===== src/rtl/fixed_predictor_encoder_if.sv =====
// Sample-in / residual-out stream bundle for the fixed-predictor encoder.
//
// Valid semantics: a sample transfers on every rising clock edge where
// iValid is high. There is no ready/backpressure: the encoder accepts every
// valid input. The consumer must likewise take every cycle that has oValid
// high. iFirst and iOrder carry meaning only when iValid is high.
interface fixed_predictor_encoder_if #(
    parameter int SAMPLE_WIDTH = 16
);
    localparam int RES_WIDTH = SAMPLE_WIDTH + 4;

    logic                          iValid;
    logic                          iFirst;
    logic [2:0]                    iOrder;
    logic signed [SAMPLE_WIDTH-1:0] iSample;

    logic                          oValid;
    logic                          oFirst;
    logic                          oWarmup;
    logic signed [RES_WIDTH-1:0]   oResidual;

    // Upstream framer side.
    modport master (
        output iValid, iFirst, iOrder, iSample,
        input  oValid, oFirst, oWarmup, oResidual
    );

    // Encoder side.
    modport slave (
        input  iValid, iFirst, iOrder, iSample,
        output oValid, oFirst, oWarmup, oResidual
    );
endinterface


===== src/rtl/fixed_predictor_encoder.sv =====
// FLAC fixed-predictor residual encoder, orders 0-4 selected per block.
// Four register stages: capture, partial terms, sum, output.
// Warm-up samples are flagged and passed through sign-extended.
module fixed_predictor_encoder #(
    parameter int SAMPLE_WIDTH = 16
) (
    input  logic                      iClock,
    input  logic                      iReset,
    fixed_predictor_encoder_if.slave  bus_if
);
    localparam int RES_WIDTH = SAMPLE_WIDTH + 4;

    function automatic logic signed [RES_WIDTH-1:0] sext(input logic signed [SAMPLE_WIDTH-1:0] v);
        return {{(RES_WIDTH-SAMPLE_WIDTH){v[SAMPLE_WIDTH-1]}}, v};
    endfunction

    // Per-block state
    logic [2:0]                     order_q, order_d;
    logic [2:0]                     cnt_q, cnt_d;
    logic signed [SAMPLE_WIDTH-1:0] hist_q [1:4];
    logic signed [SAMPLE_WIDTH-1:0] hist_d [1:4];

    // State as seen by the sample currently presented (after block start)
    logic [2:0]                     cur_order;
    logic [2:0]                     cur_cnt;
    logic                           cur_warm;
    logic signed [SAMPLE_WIDTH-1:0] cur_hist [1:4];

    // Stage 0: captured sample plus its history
    logic                           s0_valid_q, s0_first_q, s0_warm_q;
    logic [2:0]                     s0_order_q;
    logic signed [SAMPLE_WIDTH-1:0] s0_x_q [0:4];

    // Stage 1: signed partial terms
    logic signed [RES_WIDTH-1:0]    xe [0:4];
    logic signed [RES_WIDTH-1:0]    t_d [0:4];
    logic                           s1_valid_q, s1_first_q, s1_warm_q;
    logic signed [RES_WIDTH-1:0]    s1_t_q [0:4];

    // Stage 2: sum
    logic                           s2_valid_q, s2_first_q, s2_warm_q;
    logic signed [RES_WIDTH-1:0]    s2_sum_q;

    // Stage 3: output register
    logic                           out_valid_q, out_first_q, out_warm_q;
    logic signed [RES_WIDTH-1:0]    out_res_q;

    // Resolve block start, warm-up status and the next block state.
    always_comb begin
        cur_order = order_q;
        cur_cnt   = cnt_q;
        for (int i = 1; i <= 4; i++) cur_hist[i] = hist_q[i];
        if (bus_if.iValid && bus_if.iFirst) begin
            cur_order = (bus_if.iOrder > 3'd4) ? 3'd4 : bus_if.iOrder;
            cur_cnt   = cur_order;
            for (int i = 1; i <= 4; i++) cur_hist[i] = '0;
        end
        cur_warm = (cur_cnt != 3'd0);

        order_d = order_q;
        cnt_d   = cnt_q;
        for (int i = 1; i <= 4; i++) hist_d[i] = hist_q[i];
        if (bus_if.iValid) begin
            order_d   = cur_order;
            cnt_d     = cur_warm ? (cur_cnt - 3'd1) : cur_cnt;
            hist_d[1] = bus_if.iSample;
            hist_d[2] = cur_hist[1];
            hist_d[3] = cur_hist[2];
            hist_d[4] = cur_hist[3];
        end
    end

    // Block state and stage-0 capture; idle cycles leave block state alone.
    always_ff @(posedge iClock) begin
        if (iReset) begin
            order_q    <= '0;
            cnt_q      <= '0;
            s0_valid_q <= 1'b0;
            s0_first_q <= 1'b0;
            s0_warm_q  <= 1'b0;
            s0_order_q <= '0;
            for (int i = 1; i <= 4; i++) hist_q[i] <= '0;
            for (int i = 0; i <= 4; i++) s0_x_q[i] <= '0;
        end else begin
            order_q    <= order_d;
            cnt_q      <= cnt_d;
            for (int i = 1; i <= 4; i++) hist_q[i] <= hist_d[i];
            s0_valid_q <= bus_if.iValid;
            if (bus_if.iValid) begin
                s0_first_q <= bus_if.iFirst;
                s0_warm_q  <= cur_warm;
                s0_order_q <= cur_order;
                s0_x_q[0]  <= bus_if.iSample;
                for (int i = 1; i <= 4; i++) s0_x_q[i] <= cur_hist[i];
            end
        end
    end

    // Shift-and-add coefficient terms; warm-up keeps only x[n] so the sum is the sample.
    always_comb begin
        for (int i = 0; i <= 4; i++) begin
            xe[i]  = sext(s0_x_q[i]);
            t_d[i] = '0;
        end
        t_d[0] = xe[0];
        if (!s0_warm_q) begin
            case (s0_order_q)
                3'd1: begin
                    t_d[1] = -xe[1];
                end
                3'd2: begin
                    t_d[1] = -(xe[1] <<< 1);
                    t_d[2] = xe[2];
                end
                3'd3: begin
                    t_d[1] = -((xe[1] <<< 1) + xe[1]);
                    t_d[2] = (xe[2] <<< 1) + xe[2];
                    t_d[3] = -xe[3];
                end
                3'd4: begin
                    t_d[1] = -(xe[1] <<< 2);
                    t_d[2] = (xe[2] <<< 2) + (xe[2] <<< 1);
                    t_d[3] = -(xe[3] <<< 2);
                    t_d[4] = xe[4];
                end
                default: ;
            endcase
        end
    end

    // Stages 1-3: register terms, sum them, register the output.
    always_ff @(posedge iClock) begin
        if (iReset) begin
            s1_valid_q  <= 1'b0;
            s1_first_q  <= 1'b0;
            s1_warm_q   <= 1'b0;
            s2_valid_q  <= 1'b0;
            s2_first_q  <= 1'b0;
            s2_warm_q   <= 1'b0;
            s2_sum_q    <= '0;
            out_valid_q <= 1'b0;
            out_first_q <= 1'b0;
            out_warm_q  <= 1'b0;
            out_res_q   <= '0;
            for (int i = 0; i <= 4; i++) s1_t_q[i] <= '0;
        end else begin
            s1_valid_q <= s0_valid_q;
            s1_first_q <= s0_first_q;
            s1_warm_q  <= s0_warm_q;
            for (int i = 0; i <= 4; i++) s1_t_q[i] <= t_d[i];

            s2_valid_q <= s1_valid_q;
            s2_first_q <= s1_first_q;
            s2_warm_q  <= s1_warm_q;
            s2_sum_q   <= s1_t_q[0] + s1_t_q[1] + s1_t_q[2] + s1_t_q[3] + s1_t_q[4];

            out_valid_q <= s2_valid_q;
            out_first_q <= s2_valid_q & s2_first_q;
            out_warm_q  <= s2_valid_q & s2_warm_q;
            if (s2_valid_q) out_res_q <= s2_sum_q;
        end
    end

    assign bus_if.oValid    = out_valid_q;
    assign bus_if.oFirst    = out_first_q;
    assign bus_if.oWarmup   = out_warm_q;
    assign bus_if.oResidual = out_res_q;
endmodule


===== src/flat_wrapper.sv =====
// flat-port wrapper written by rule: the top's interface ports become plain ports
module fixed_predictor_encoder_flat 
#(
    parameter int SAMPLE_WIDTH = 16
)
  (iClock, iReset, bus_if_iValid, bus_if_iFirst, bus_if_iOrder, bus_if_iSample, bus_if_oValid, bus_if_oFirst, bus_if_oWarmup, bus_if_oResidual);
  fixed_predictor_encoder_if #(.SAMPLE_WIDTH(SAMPLE_WIDTH)) bus_if_i ();
  input  logic iClock;
  input  logic iReset;
  input wire logic [$bits(bus_if_i.iValid)-1:0] bus_if_iValid;
  input wire logic [$bits(bus_if_i.iFirst)-1:0] bus_if_iFirst;
  input wire logic [$bits(bus_if_i.iOrder)-1:0] bus_if_iOrder;
  input wire logic [$bits(bus_if_i.iSample)-1:0] bus_if_iSample;
  output wire logic [$bits(bus_if_i.oValid)-1:0] bus_if_oValid;
  output wire logic [$bits(bus_if_i.oFirst)-1:0] bus_if_oFirst;
  output wire logic [$bits(bus_if_i.oWarmup)-1:0] bus_if_oWarmup;
  output wire logic [$bits(bus_if_i.oResidual)-1:0] bus_if_oResidual;
  assign bus_if_i.iValid = bus_if_iValid;
  assign bus_if_i.iFirst = bus_if_iFirst;
  assign bus_if_i.iOrder = bus_if_iOrder;
  assign bus_if_i.iSample = bus_if_iSample;
  assign bus_if_oValid = bus_if_i.oValid;
  assign bus_if_oFirst = bus_if_i.oFirst;
  assign bus_if_oWarmup = bus_if_i.oWarmup;
  assign bus_if_oResidual = bus_if_i.oResidual;
  fixed_predictor_encoder #(.SAMPLE_WIDTH(SAMPLE_WIDTH)) u_core (.iClock(iClock), .iReset(iReset), .bus_if(bus_if_i));
endmodule

===== config.mk =====
export PLATFORM = ihp-sg13g2
export DESIGN_NAME = fixed_predictor_encoder_flat
export DESIGN_NICKNAME = d
export VERILOG_FILES = /design/src/rtl/fixed_predictor_encoder_if.sv /design/src/rtl/fixed_predictor_encoder.sv /design/src/flat_wrapper.sv
export SDC_FILE = /design/constraint.sdc
export NUM_CORES = 1
export LEC_CHECK = 0
export CORE_MARGIN = 22
export CORE_UTILIZATION = 25
export CTS_CLUSTER_SIZE = 4
export DETAILED_ROUTE_END_ITERATION = 10
export DONT_BUFFER_PORTS = 1
export PLACE_DENSITY = 0.38
export RECOVER_POWER = 100
export SLEW_MARGIN = 30
export SYNTH_ARGS = -nofsm -noshare
export SYNTH_HDL_FRONTEND = slang
export SYNTH_SLANG_ARGS = --single-unit

===== constraint.sdc =====
create_clock -name iClock -period 3 [get_ports iClock]
set_input_delay 0.3 -clock iClock [delete_from_list [all_inputs] [get_ports iClock]]
set_output_delay 0.3 -clock iClock [all_outputs]
set_load 0.03 [all_outputs]

==> summary.md, run 1 <==
| Metric | Value |
|---|---|
| Status | `finished with violations` |
| Failing checks | `fanout limit` |
| Dpl hpwl | `49,900 um` |
| H-tree Lvls | `4` |
| Vias in the first global route | `between 10,000 and 15,000` |
| Clk_skew | `0.0104 ns` |
| Worst-skew pair later-pin latency | `0.33 ns` |
| Yosys reg bits | `291` |
| Register area share after synthesis | `0.476` |
| Share of layout cells above drive strength 1 | `0.0461` |
| Pwr Total | `~12 mW` |
| Std cell rows | `91` |
| Setup crit end | `u_core.s2_sum_q[19]$_SDFF_PP0_` |
| Syn avg cell area | `15.2 um2` |
| Fin. Hold Viols | `0` |
| Die Area | `152,000 um2` |
| Actual slew at the worst max-slew pin | `0.545 ns` |
| Leakage | `5370 nW` |
| Vias | `13,200` |
| Drt wl/cell | `28.1 um` |
| Worst path max stage delay | `0.26 ns` |
| Root Buffer | `buf_16` |
| Core area | `119,000 um2` |
| Mapped Area | `29,900 um2` |
| Final worst setup slack | `0.336 ns` |
| Ys Warns | `4` |
| CTS resizes | `0` |
| Gate Count Post-Synth | `1,973` |
| Tcrit/Tclk final | `0.888` |
| DRC viols | `0` |
| Via density | `~5.8` |
| CTS Buf Count | `90` |
| Critical Path Source | `u_core.s1_t_q[0][26]$_SDFF_PP0_` |
| Critical Path Source Type | `flop` |
| # Max-Cap Violations | `0` |
| Grt total ovfl | `0` |
| Die Span Y | `390 um` |
| Max Fanout on Critical Path | `6` |
| Die width | `390 um` |
| Largest net degree at the start of global routing | `~100` |
| Fmax | `375 MHz` |
| ANT nets after route | `0` |
| Final min period | `2.66 ns` |
| VDD IR max | `8390 uV` |
| Area grow syn2layout | `19.3%` |
| RSZ-0062 raised after global routing | `false` |
| Critical path class | `reg2reg` |
| Pre-CTS setup slack | `0.224 ns` |
| Initial antenna violation count | `0` |
| PortBufs | `0` |
| Detailed Route Iter0 Violations | `475` |
| Slowest cell on crit path | `a221oi_1` |
| Gpl congestion | `around 0.48` |
| Slew headroom | `0.783` |
| CP arrival | `about 2.9 ns` |
| Io pins | `46` |
| Pins Over Slew Limit | `0` |
| Clk slew on worst S/H paths | `0.02 ns` |
| First-pass GRT wire length | `97,300 um` |
| Max-fanout violation count | `1` |
| R2R Setup Slk | `0.34 ns` |
| Crit-path cells | `xnor2_1, xnor2_1, or3_1, a21o_1, a21o_1, o21ai_1, a21o_1, o21ai_1, a221oi_1, buf_1, o21ai_1, and3_1, nor3_2, nand4_1, nand4_1` |
| Util after Layout | `0.301` |
| Sum Neg Setup Slack | `0 ns` |
| Tot GR Track Use | `0.0557` |
| RR Endpoint | `u_core.s2_sum_q[19]$_SDFF_PP0_` |
| Critical Path RT | `roughly 3.2 ns` |
| R2r startpoint | `u_core.s1_t_q[0][26]$_SDFF_PP0_` |
| Clk sinks | `291` |
| Clock tree buffer depth | `3` |
| Drt pass-1 iters | `4` |
| Drt total wl | `64,100 um` |
| P per Cell Area | `338 nW/um2` |
| Hold Startpoint | `iReset` |
| FF-to-FF path depth | `15` |
| Fin Hold WS | `0.0293 ns` |
| Tapcells | `0` |
| Starting Density | `0.252` |
| Worst hold path type | `in2reg` |
| CP Capture Type | `flop` |
| CTS tree | `done` |
| Setup violations, final | `0` |
| Nets | `~2,300` |
| Yosys cell types | `34` |
-- metrics by stage --
step	std cells	area [um2]
floorplan	2263	32000
global placement	2177	31300
detailed placement	2177	31300
CTS	2275	35700
global route	2277	35700
finish	2279	35700
-- state kept, by name, indices dropped and copies added (netlist names), 3 cells and up --
signal                   flops
u_core.bus_if.oResidual     20
u_core.cnt_q                 3
u_core.hist_q               64
u_core.order_q               3
u_core.s0_x_q               80
u_core.s1_t_q               89
u_core.s2_sum_q             20
-- layer usage --
layer / wire (um) / global-route usage / vias to the layer above
Metal1: - / - / 7144
Metal2: 31900 / 0.127 / 5884
Metal3: 31100 / 0.0982 / 171
Metal4: 1040 / 0.000138 / 2
Metal5: 10 / 0 / -
-- worst min path at each step --
stage	slack, ns	cells past startpoint	endpoint
finish	0.03	1	u_core.hist_q[0][16]$_SDFFE_PP0P_
detailed placement	0.25	1	u_core.s2_warm_q$_SDFF_PP0_
global placement	0.25	1	u_core.s2_warm_q$_SDFF_PP0_
floorplan	0.24	1	u_core.bus_if.oFirst$_SDFF_PP0_
global route	0.03	1	u_core.hist_q[0][20]$_SDFFE_PP0P_
CTS	0.003	1	u_core.hist_q[0][16]$_SDFFE_PP0P_
-- kinds of logic (layout without fill, tap and decap cells) --
| logic type | count (synthesis) | count (layout) | share of synthesized area |
|---|---|---|---|
| XOR/XNOR | 165 | 165 | 0.0800 |
| flip-flops | 291 | 291 | 0.476 |
| AND/OR/NAND/NOR | 637 | 637 | 0.182 |
| multiplexers | 9 | 9 | 0.00545 |
| buffers and inverters | 354 | 368 | 0.0805 |
| AO/OA/AOI/OAI | 516 | 516 | 0.175 |
| other | 1 | 293 | 0.000242 |
-- timing repair --
item                                    CTS  global route
endpoints found under the setup margin    0             1
endpoints found under the hold margin     0             2
hold buffers                              0             1
setup buffers                             0             1
-- worst max-delay path, delay by kind of cell (launching register included) --
family / cells / cell delay [ns]
and+or+nand+nor: 5 / 0.72
DFF: 1 / 0.19
xor gates and xnor gates: 2 / 0.26
buffers and inverters: 1 / 0.16
AOI/OAI and AO/OA: 7 / 1.23
-- cell usage after synthesis --
library cell    n  share of area
nand3b_1       11         0.0047
inv_1         155          0.028
xor2_1         25          0.012
dfrbpq_1      291           0.48
or2_1          25         0.0076
nand3_1        30         0.0091
mux2_1          9         0.0055
and2_1         50          0.015
nor3_2          4         0.0022
tiehi           1        0.00024
buf_4           7         0.0034
a21o_2          2        0.00097
a21oi_2         1        0.00048
and3_1         20         0.0085
nand2_1       139          0.034
nand2b_1       82          0.025
xnor2_1       140          0.068
a21oi_1       159          0.048
and4_1          1        0.00048
a21o_1         26          0.011
buf_1         168          0.041
nor2_2          2        0.00073
a221oi_1       27          0.013
buf_8           2         0.0016
a22oi_1       171          0.062
o21ai_1       130          0.039
or4_1           1        0.00048
nand4_1        11         0.0040
nor4_1          3         0.0011
nor2b_1        56          0.017
or3_1          12         0.0051
buf_2          22         0.0067
nor2_1        160          0.039
nor3_1         30         0.0091
-- layout by cell type, fill, tap and decap left out, types with 11 or more instances in the layout --
cell      count
or2_1        25
and2_1       50
a21o_1       26
nor2_1      160
nand3_1      30
buf_1       113
dfrbpq_1    291
o21ai_1     130
nor2b_1      56
and3_1       20
buf_16       97
nand4_1      11
xnor2_1     140
nand3b_1     11
a22oi_1     171
nand2b_1     82
xor2_1       25
nor3_1       32
a21oi_1     159
a221oi_1     27
or3_1        12
nand2_1     139
inv_1       156
tiehi       291
-- cell type report --
cell class,instances,area [um2]
repair buffers,115,851
tie cells,291,2110
multi-input cells,1327,13300
clock buffers,97,4400
fillers,7953,83100
diodes,2,10.9
clock inverters,1,5.44
inverters,155,844
flip-flops and latches,291,14300
-- power by group --
| part | internal [mW] | switching (mW) | total, mW |
|---|---|---|---|
| combinational | 0.116 | 0.230 | 0.346 |
| sequential | 5.34 | 0.0329 | 5.37 |
| clock | 4.67 | 1.69 | 6.37 |
(Power assumes the default switching activity.)
==> inputs of run 2 (changes only) <==
- CORE_MARGIN: 22 -> 20
- CTS_CLUSTER_DIAMETER: default -> 150
==> summary.md, run 2 (synthesized netlist as in run 1, its figures left out) <==
| Metric | Value |
|---|---|
| Status | `finished with violations (unchanged)` |
| Failing checks | `fanout limit (unchanged)` |
| Pins Over Slew Limit | `0 (unchanged)` |
| Cell-internal power | `10.1 mW (about the same)` |
| DRC viols | `0 (unchanged)` |
| Reg with most FFs | `u_core.s1_t_q (unchanged)` |
| CP arrival | `2.90 ns (was 2.87 ns)` |
| Fin. Hold Viols | `0 (unchanged)` |
| Root Buffer | `buf_16 (unchanged)` |
| Fmax | `370 MHz (was 375 MHz)` |
| Drt total wl | `64,200 um (was 64,100 um)` |
| CTS Buf Count | `90 (unchanged)` |
| Sum Neg Setup Slack | `0 ns (unchanged)` |
| Max Used Layer | `Metal4 (was Metal5)` |
| Drt wl/cell | `28.2 um (was 28.1 um)` |
| Largest register FFs | `89 (unchanged)` |
| Drt pass-1 iters | `4 (unchanged)` |
| Slowest cell on crit path | `nor3_1 (was a221oi_1)` |
| Tot GR Track Use | `0.0573 (was 0.0557)` |
| # Max-Cap Violations | `0 (unchanged)` |
| Actual slew at the worst max-slew pin | `0.540 ns (was 0.545 ns)` |
| Fin Hold WS | `0.0365 ns (was 0.0293 ns)` |
| CTS tree | `done (unchanged)` |
| Max-fanout violation count | `1 (unchanged)` |
| First-pass GRT wire length | `97,000 um (was 97,300 um)` |
| Clock share of power | `0.527 (about the same)` |
| Critical Path RT | `3.20 ns (was 3.21 ns)` |
| Largest net degree at the start of global routing | `103 (was 104)` |
| RSZ-0062 raised after global routing | `false (unchanged)` |
| Critical path class | `reg2reg (unchanged)` |
| Io pins | `46 (unchanged)` |
| Initial antenna violation count | `1 (was 0)` |
| Worst path max stage delay | `0.27 ns (was 0.26 ns)` |
| R2r startpoint | `u_core.s0_x_q[0][48]$_SDFFCE_PN0P_ (was u_core.s1_t_q[0][26]$_SDFF_PP0_)` |
| Metal3 WL | `31,000 um (was 31,100 um)` |
| ANT nets after route | `0 (unchanged)` |
| Die Span Y | `386 um (was 390 um)` |
| Post-CTS Hold Fix Bufs | `1 (was 0)` |
| Switching share of power | `0.161 (was 0.162)` |
| Worst hold path type | `in2reg (unchanged)` |
| Final min period | `2.70 ns (was 2.66 ns)` |
| Die width | `386 um (was 390 um)` |
| Clk_skew | `0.0120 ns (was 0.0104 ns)` |
| Slew headroom | `0.785 (was 0.783)` |
| Metal2 WL | `32,600 um (was 31,900 um)` |
| Die Area | `149,000 um2 (was 152,000 um2)` |
| Commonest non-fill, non-tap cells in the layout | `291 x dfrbpq_1, 291 x tiehi, 171 x a22oi_1, 160 x nor2_1, 159 x a21oi_1 (unchanged)` |
| Area grow syn2layout | `19.2% (was 19.3%)` |
| Dpl hpwl | `49,800 um (was 49,900 um)` |
| Hold Startpoint | `iReset (unchanged)` |
| Non-Filler Instances | `2,275 (was 2,279)` |
| H-tree Lvls | `4 (unchanged)` |
| Clock tree buffer depth | `3 (unchanged)` |
| Tapcells | `0 (unchanged)` |
| Crit-path cells | `nor3_1, nor2b_1, nor2b_1, nand2b_1, nor2_1, nand2b_1, nor3_1, nand2b_1, nor3_1, nand2b_1, nor2_2, xnor2_1, a22oi_1, nor2_1 (was xnor2_1, xnor2_1, or3_1, a21o_1, a21o_1, o21ai_1, a21o_1, o21ai_1, a221oi_1, buf_1, o21ai_1, and3_1, nor3_2, nand4_1, nand4_1)` |
| Setup bufs post-CTS | `0 (unchanged)` |
| Tcrit/Tclk final | `0.900 (was 0.888)` |
| Critical Path Source | `u_core.s0_x_q[0][48]$_SDFFCE_PN0P_ (was u_core.s1_t_q[0][26]$_SDFF_PP0_)` |
| Core area | `118,000 um2 (was 119,000 um2)` |
| Vias in the first global route | `13,700 (was 13,600)` |
| PortBufs | `0 (unchanged)` |
| Share of layout cells above drive strength 1 | `0.0453 (was 0.0461)` |
| Starting Density | `0.255 (was 0.252)` |
| Worst-skew pair later-pin latency | `0.33 ns (about the same)` |
| Vias | `13,200 (about the same)` |
| Clk slew on worst S/H paths | `0.02 ns (about the same)` |
| Psw | `1.94 mW (was 1.95 mW)` |
| CTS resizes | `0 (unchanged)` |
| Metal4 wire len | `658 um (was 1040 um)` |
| Detailed Route Iter0 Violations | `634 (was 475)` |
| Share of power burned in registers | `0.445 (was 0.444)` |
| CP dominant cell by count | `nand2b_1` |
| P per Cell Area | `338 nW/um2 (about the same)` |
| Leakage | `5280 nW (was 5370 nW)` |
| Gpl congestion | `0.471 (was 0.484)` |
| Std cell rows | `90 (was 91)` |
| Nets | `2,292 (was 2,294)` |
| VDD IR max | `7370 uV (was 8390 uV)` |
| Clk sinks | `291 (unchanged)` |
| Largest regs | `u_core.s1_t_q x89, u_core.s0_x_q x80, u_core.hist_q x64 (unchanged)` |
| Cell count after placement | `2,176 (was 2,177)` |
| Combinational group share of total power | `0.029 (about the same)` |
| Via density | `5.81 (was 5.79)` |
| CP Capture Type | `flop (unchanged)` |
| Critical Path Source Type | `flop (unchanged)` |
| Max Fanout on Critical Path | `6 (unchanged)` |
| Setup violations, final | `0 (unchanged)` |
| Antenna diodes | `0 (was 2)` |
| Grt total ovfl | `0 (unchanged)` |
==> run 2: final cells by class <==
type	instances	area [um2]
Clock buffer	97	4400
Inverter	155	844
Multi-Input combinational cell	1327	13200
Timing Repair Buffer	113	829
Fill cell	7880	81900
Sequential cell	291	14300
Tie cell	291	2110
Clock inverter	1	5.44
==> run 2: worst max-delay path: cells and delay by family (launching register included) <==
| kind | cells | cell delay (ns) |
|---|---|---|
| AOI/OAI and AO/OA | 1 | 0.08 |
| xor gates and xnor gates | 1 | 0.12 |
| DFF | 1 | 0.22 |
| and+or+nand+nor | 12 | 2.15 |
==> run 2: power groups by stage <==
stage	clock [mW]	sequential [mW]	combinational [mW]
after CTS	6.45	5.37	0.344
after floorplan	0	5.39	0.291
after detailed placement	0	5.41	0.342
after global routing	6.65	5.38	0.394
after global placement	0	5.41	0.341
final	6.36	5.37	0.344
==> run 2: path summary, 6_finish.rpt <==
check,depth (start not counted),end,slack (ns)
max,14,u_core.s1_t_q[0][75]$_SDFF_PP0_,0.30
max reg2reg,14,u_core.s1_t_q[0][75]$_SDFF_PP0_,0.30
min reg2reg,1,u_core.bus_if.oWarmup$_SDFF_PP0_,0.26
min,1,u_core.s0_x_q[0][9]$_SDFFCE_PN0P_,0.04
==> run 2: metal layers <==
layer | vias to the layer above | track usage
Metal1 | 7142 | -
Metal2 | 5951 | 0.130
Metal3 | 123 | 0.101
Metal4 | 0 | 0.000479
Metal5 | - | 0
==> run 2: metrics by stage <==
stage	cell area (um2)	util	total power [mW]	setup slack, ns
6_report	35700	0.304	12.1	0.300
5_1_grt	35700	0.304	12.4	0.00293
4_1_cts	35700	0.304	12.2	0.329
3_5_place_dp	31300	0.266	5.75	0.343
3_3_place_gp	31300	0.266	5.75	0.421
2_1_floorplan	32000	-	5.68	0.727
==> inputs of run 3 (changes only) <==
- CORE_ASPECT_RATIO: default -> 0.7
==> summary.md, run 3 (synthesized netlist as in run 1, its figures left out) <==
| Metric | Value |
|---|---|
| Starting Density | `0.256 (was 0.255)` |
| Initial antenna violation count | `0 (was 1)` |
| Final worst setup slack | `0.307 ns (was 0.300 ns)` |
| Die width | `454 um (was 386 um)` |
| Final min period | `2.69 ns (was 2.70 ns)` |
| Clk sinks | `291 (unchanged)` |
| Detailed Route Iter0 Violations | `590 (was 634)` |
| CP arrival | `2.89 ns (was 2.90 ns)` |
| Antenna diodes | `0 (unchanged)` |
| Critical path class | `reg2reg (unchanged)` |
| Metal3 WL | `33,400 um (was 31,000 um)` |
| Grt total ovfl | `0 (unchanged)` |
| Metal4 wire len | `805 um (was 658 um)` |
| Status | `finished with violations (unchanged)` |
| Root Buffer | `buf_16 (unchanged)` |
| Setup violations, final | `0 (unchanged)` |
| Share of power burned in registers | `0.445 (about the same)` |
| Worst hold path type | `in2reg (unchanged)` |
| Failing checks | `fanout limit (unchanged)` |
| Std cell rows | `75 (was 90)` |
| Clk_skew | `0.0152 ns (was 0.0120 ns)` |
| Max Fanout on Critical Path | `6 (unchanged)` |
| Crit path buf inv count | `0 (unchanged)` |
| Largest net degree at the start of global routing | `104 (was 103)` |
| Switching share of power | `0.161 (about the same)` |
| Io pins | `46 (unchanged)` |
| Critical Path RT | `3.19 ns (was 3.20 ns)` |
| Die Area | `149,000 um2 (about the same)` |
| Metal2 WL | `30,200 um (was 32,600 um)` |
| Clk slew on worst S/H paths | `0.02 ns (about the same)` |
| Max-fanout violation count | `1 (unchanged)` |
| Largest register FFs | `89 (unchanged)` |
| Slowest cell on crit path | `dfrbpq_1 (was nor3_1)` |
| Leakage | `5280 nW (about the same)` |
| Drt pass-1 iters | `4 (unchanged)` |
| CTS resizes | `0 (unchanged)` |
| First-pass GRT wire length | `97,900 um (was 97,000 um)` |
| Via density | `5.85 (was 5.81)` |
| Tapcells | `0 (unchanged)` |
| Actual slew at the worst max-slew pin | `0.546 ns (was 0.540 ns)` |
| Drt wl/cell | `28.4 um (was 28.2 um)` |
| Util after Layout | `0.305 (was 0.304)` |
| FF/Latch Area | `14,300 um2 (unchanged)` |
| Setup bufs post-CTS | `0 (unchanged)` |
| Psw | `1.95 mW (was 1.94 mW)` |
| Area grow syn2layout | `19.2% (about the same)` |
| Cell count after placement | `2,175 (was 2,176)` |
| Critical Path Source Type | `flop (unchanged)` |
| Core area | `117,000 um2 (was 118,000 um2)` |
| CP Capture Type | `flop (unchanged)` |
| Slew headroom | `0.782 (was 0.785)` |
| Cell-internal power | `10.1 mW (about the same)` |
| PortBufs | `0 (unchanged)` |
| Die Span Y | `330 um (was 386 um)` |
| Top Family by Delay on Critical Path | `simple AND/OR/NAND/NOR gates (unchanged)` |
| Gpl congestion | `0.466 (was 0.471)` |
| Vias | `13,300 (was 13,200)` |
| Post-CTS Hold Fix Bufs | `0 (was 1)` |
| Nets | `2,290 (was 2,292)` |
| # Max-Cap Violations | `0 (unchanged)` |
| CTS tree | `done (unchanged)` |
| P per Cell Area | `338 nW/um2 (about the same)` |
| Worst-skew pair later-pin latency | `0.33 ns (about the same)` |
| Dpl hpwl | `49,700 um (was 49,800 um)` |
| Pre-CTS setup slack | `0.291 ns (was 0.343 ns)` |
| H-tree Lvls | `4 (unchanged)` |
| Tot GR Track Use | `0.0568 (was 0.0573)` |
| Sum Neg Setup Slack | `0 ns (unchanged)` |
| Share of layout cells above drive strength 1 | `0.0466 (was 0.0453)` |
| DRC viols | `0 (unchanged)` |
| VDD IR max | `7570 uV (was 7370 uV)` |
| Tcrit/Tclk final | `0.898 (was 0.900)` |
| RSZ-0062 raised after global routing | `false (unchanged)` |
| Total of fill cells in the finished design | `7,763 (was 7,880)` |
| Multi-input logic area | `13,300 um2 (was 13,200 um2)` |
| Commonest non-fill, non-tap cells in the layout | `291 x dfrbpq_1, 291 x tiehi, 171 x a22oi_1, 162 x nor2_1, 159 x a21oi_1 (was 291 x dfrbpq_1, 291 x tiehi, 171 x a22oi_1, 160 x nor2_1, 159 x a21oi_1)` |
| Drt total wl | `64,500 um (was 64,200 um)` |
| Clock share of power | `0.527 (about the same)` |
| ANT nets after route | `0 (unchanged)` |
| Vias in the first global route | `13,800 (was 13,700)` |
| Crit-path cells | `nor3_1, nor2b_1, nor2b_1, nand2b_1, nor2_1, nand2b_1, nor3_2, nand2b_1, nor3_2, nand2b_1, nor2_1, xnor2_1, a22oi_1, nor2_1 (was nor3_1, nor2b_1, nor2b_1, nand2b_1, nor2_1, nand2b_1, nor3_1, nand2b_1, nor3_1, nand2b_1, nor2_2, xnor2_1, a22oi_1, nor2_1)` |
| Fmax | `371 MHz (was 370 MHz)` |
| Reg with most FFs | `u_core.s1_t_q (unchanged)` |
| CTS Buf Count | `90 (unchanged)` |
| Fin. Hold Viols | `0 (unchanged)` |
| Non-Filler Instances | `2,273 (was 2,275)` |
| CP dominant cell by count | `nand2b_1 (unchanged)` |
| Worst path max stage delay | `0.22 ns (was 0.27 ns)` |
| Clock tree buffer depth | `3 (unchanged)` |
| Combinational group share of total power | `0.029 (about the same)` |
| Pwr Total | `12.1 mW (about the same)` |
| Pins Over Slew Limit | `0 (unchanged)` |
| Largest regs | `u_core.s1_t_q x89, u_core.s0_x_q x80, u_core.hist_q x64 (unchanged)` |
-- run 3: final timing paths --
kind                                                    startpoint                         endpoint  slack (ns)  cells past startpoint
worst max register to register  u_core.s0_x_q[0][49]$_SDFFCE_PN0P_  u_core.s1_t_q[0][75]$_SDFF_PP0_        0.31                     14
worst max-delay path            u_core.s0_x_q[0][49]$_SDFFCE_PN0P_  u_core.s1_t_q[0][75]$_SDFF_PP0_        0.31                     14
worst min register to register        u_core.s2_first_q$_SDFF_PP0_  u_core.bus_if.oFirst$_SDFF_PP0_        0.25                      1
worst min-delay path                                        iReset     u_core.s1_valid_q$_SDFF_PP0_        0.04                      1
-- run 3: layout make-up --
cell class,count,area share
multi-input combinational,1327,0.371
clock inverter,1,0.000152
sequential,291,0.399
timing repair buffer,111,0.0233
inverter,155,0.0236
tie,291,0.0592
clock buffer,97,0.123
-- run 3: metal layers --
metal | GRT usage | vias up | part of all wire
Metal5 | 0 | - | 0.00033
Metal4 | 0.000169 | 4 | 0.012
Metal3 | 0.108 | 185 | 0.52
Metal2 | 0.119 | 5981 | 0.47
Metal1 | - | 7120 | -
-- run 3: stage by stage --
step | instance area, um2 | hold WS (ns)
final | 35700 | 0.0436
after global routing | 35700 | 0.0429
after CTS | 35700 | 0.0295
after detailed placement | 31300 | 0.250
after global placement | 31300 | 0.249
after floorplan | 32000 | 0.244
-- run 3: power groups by stage --
stage	clock network (mW)	registers, mW	logic, mW
floorplan	0	5.39	0.291
global placement	0	5.41	0.341
detailed placement	0	5.41	0.343
CTS	6.46	5.37	0.345
global route	6.65	5.37	0.396
finish	6.36	5.37	0.345
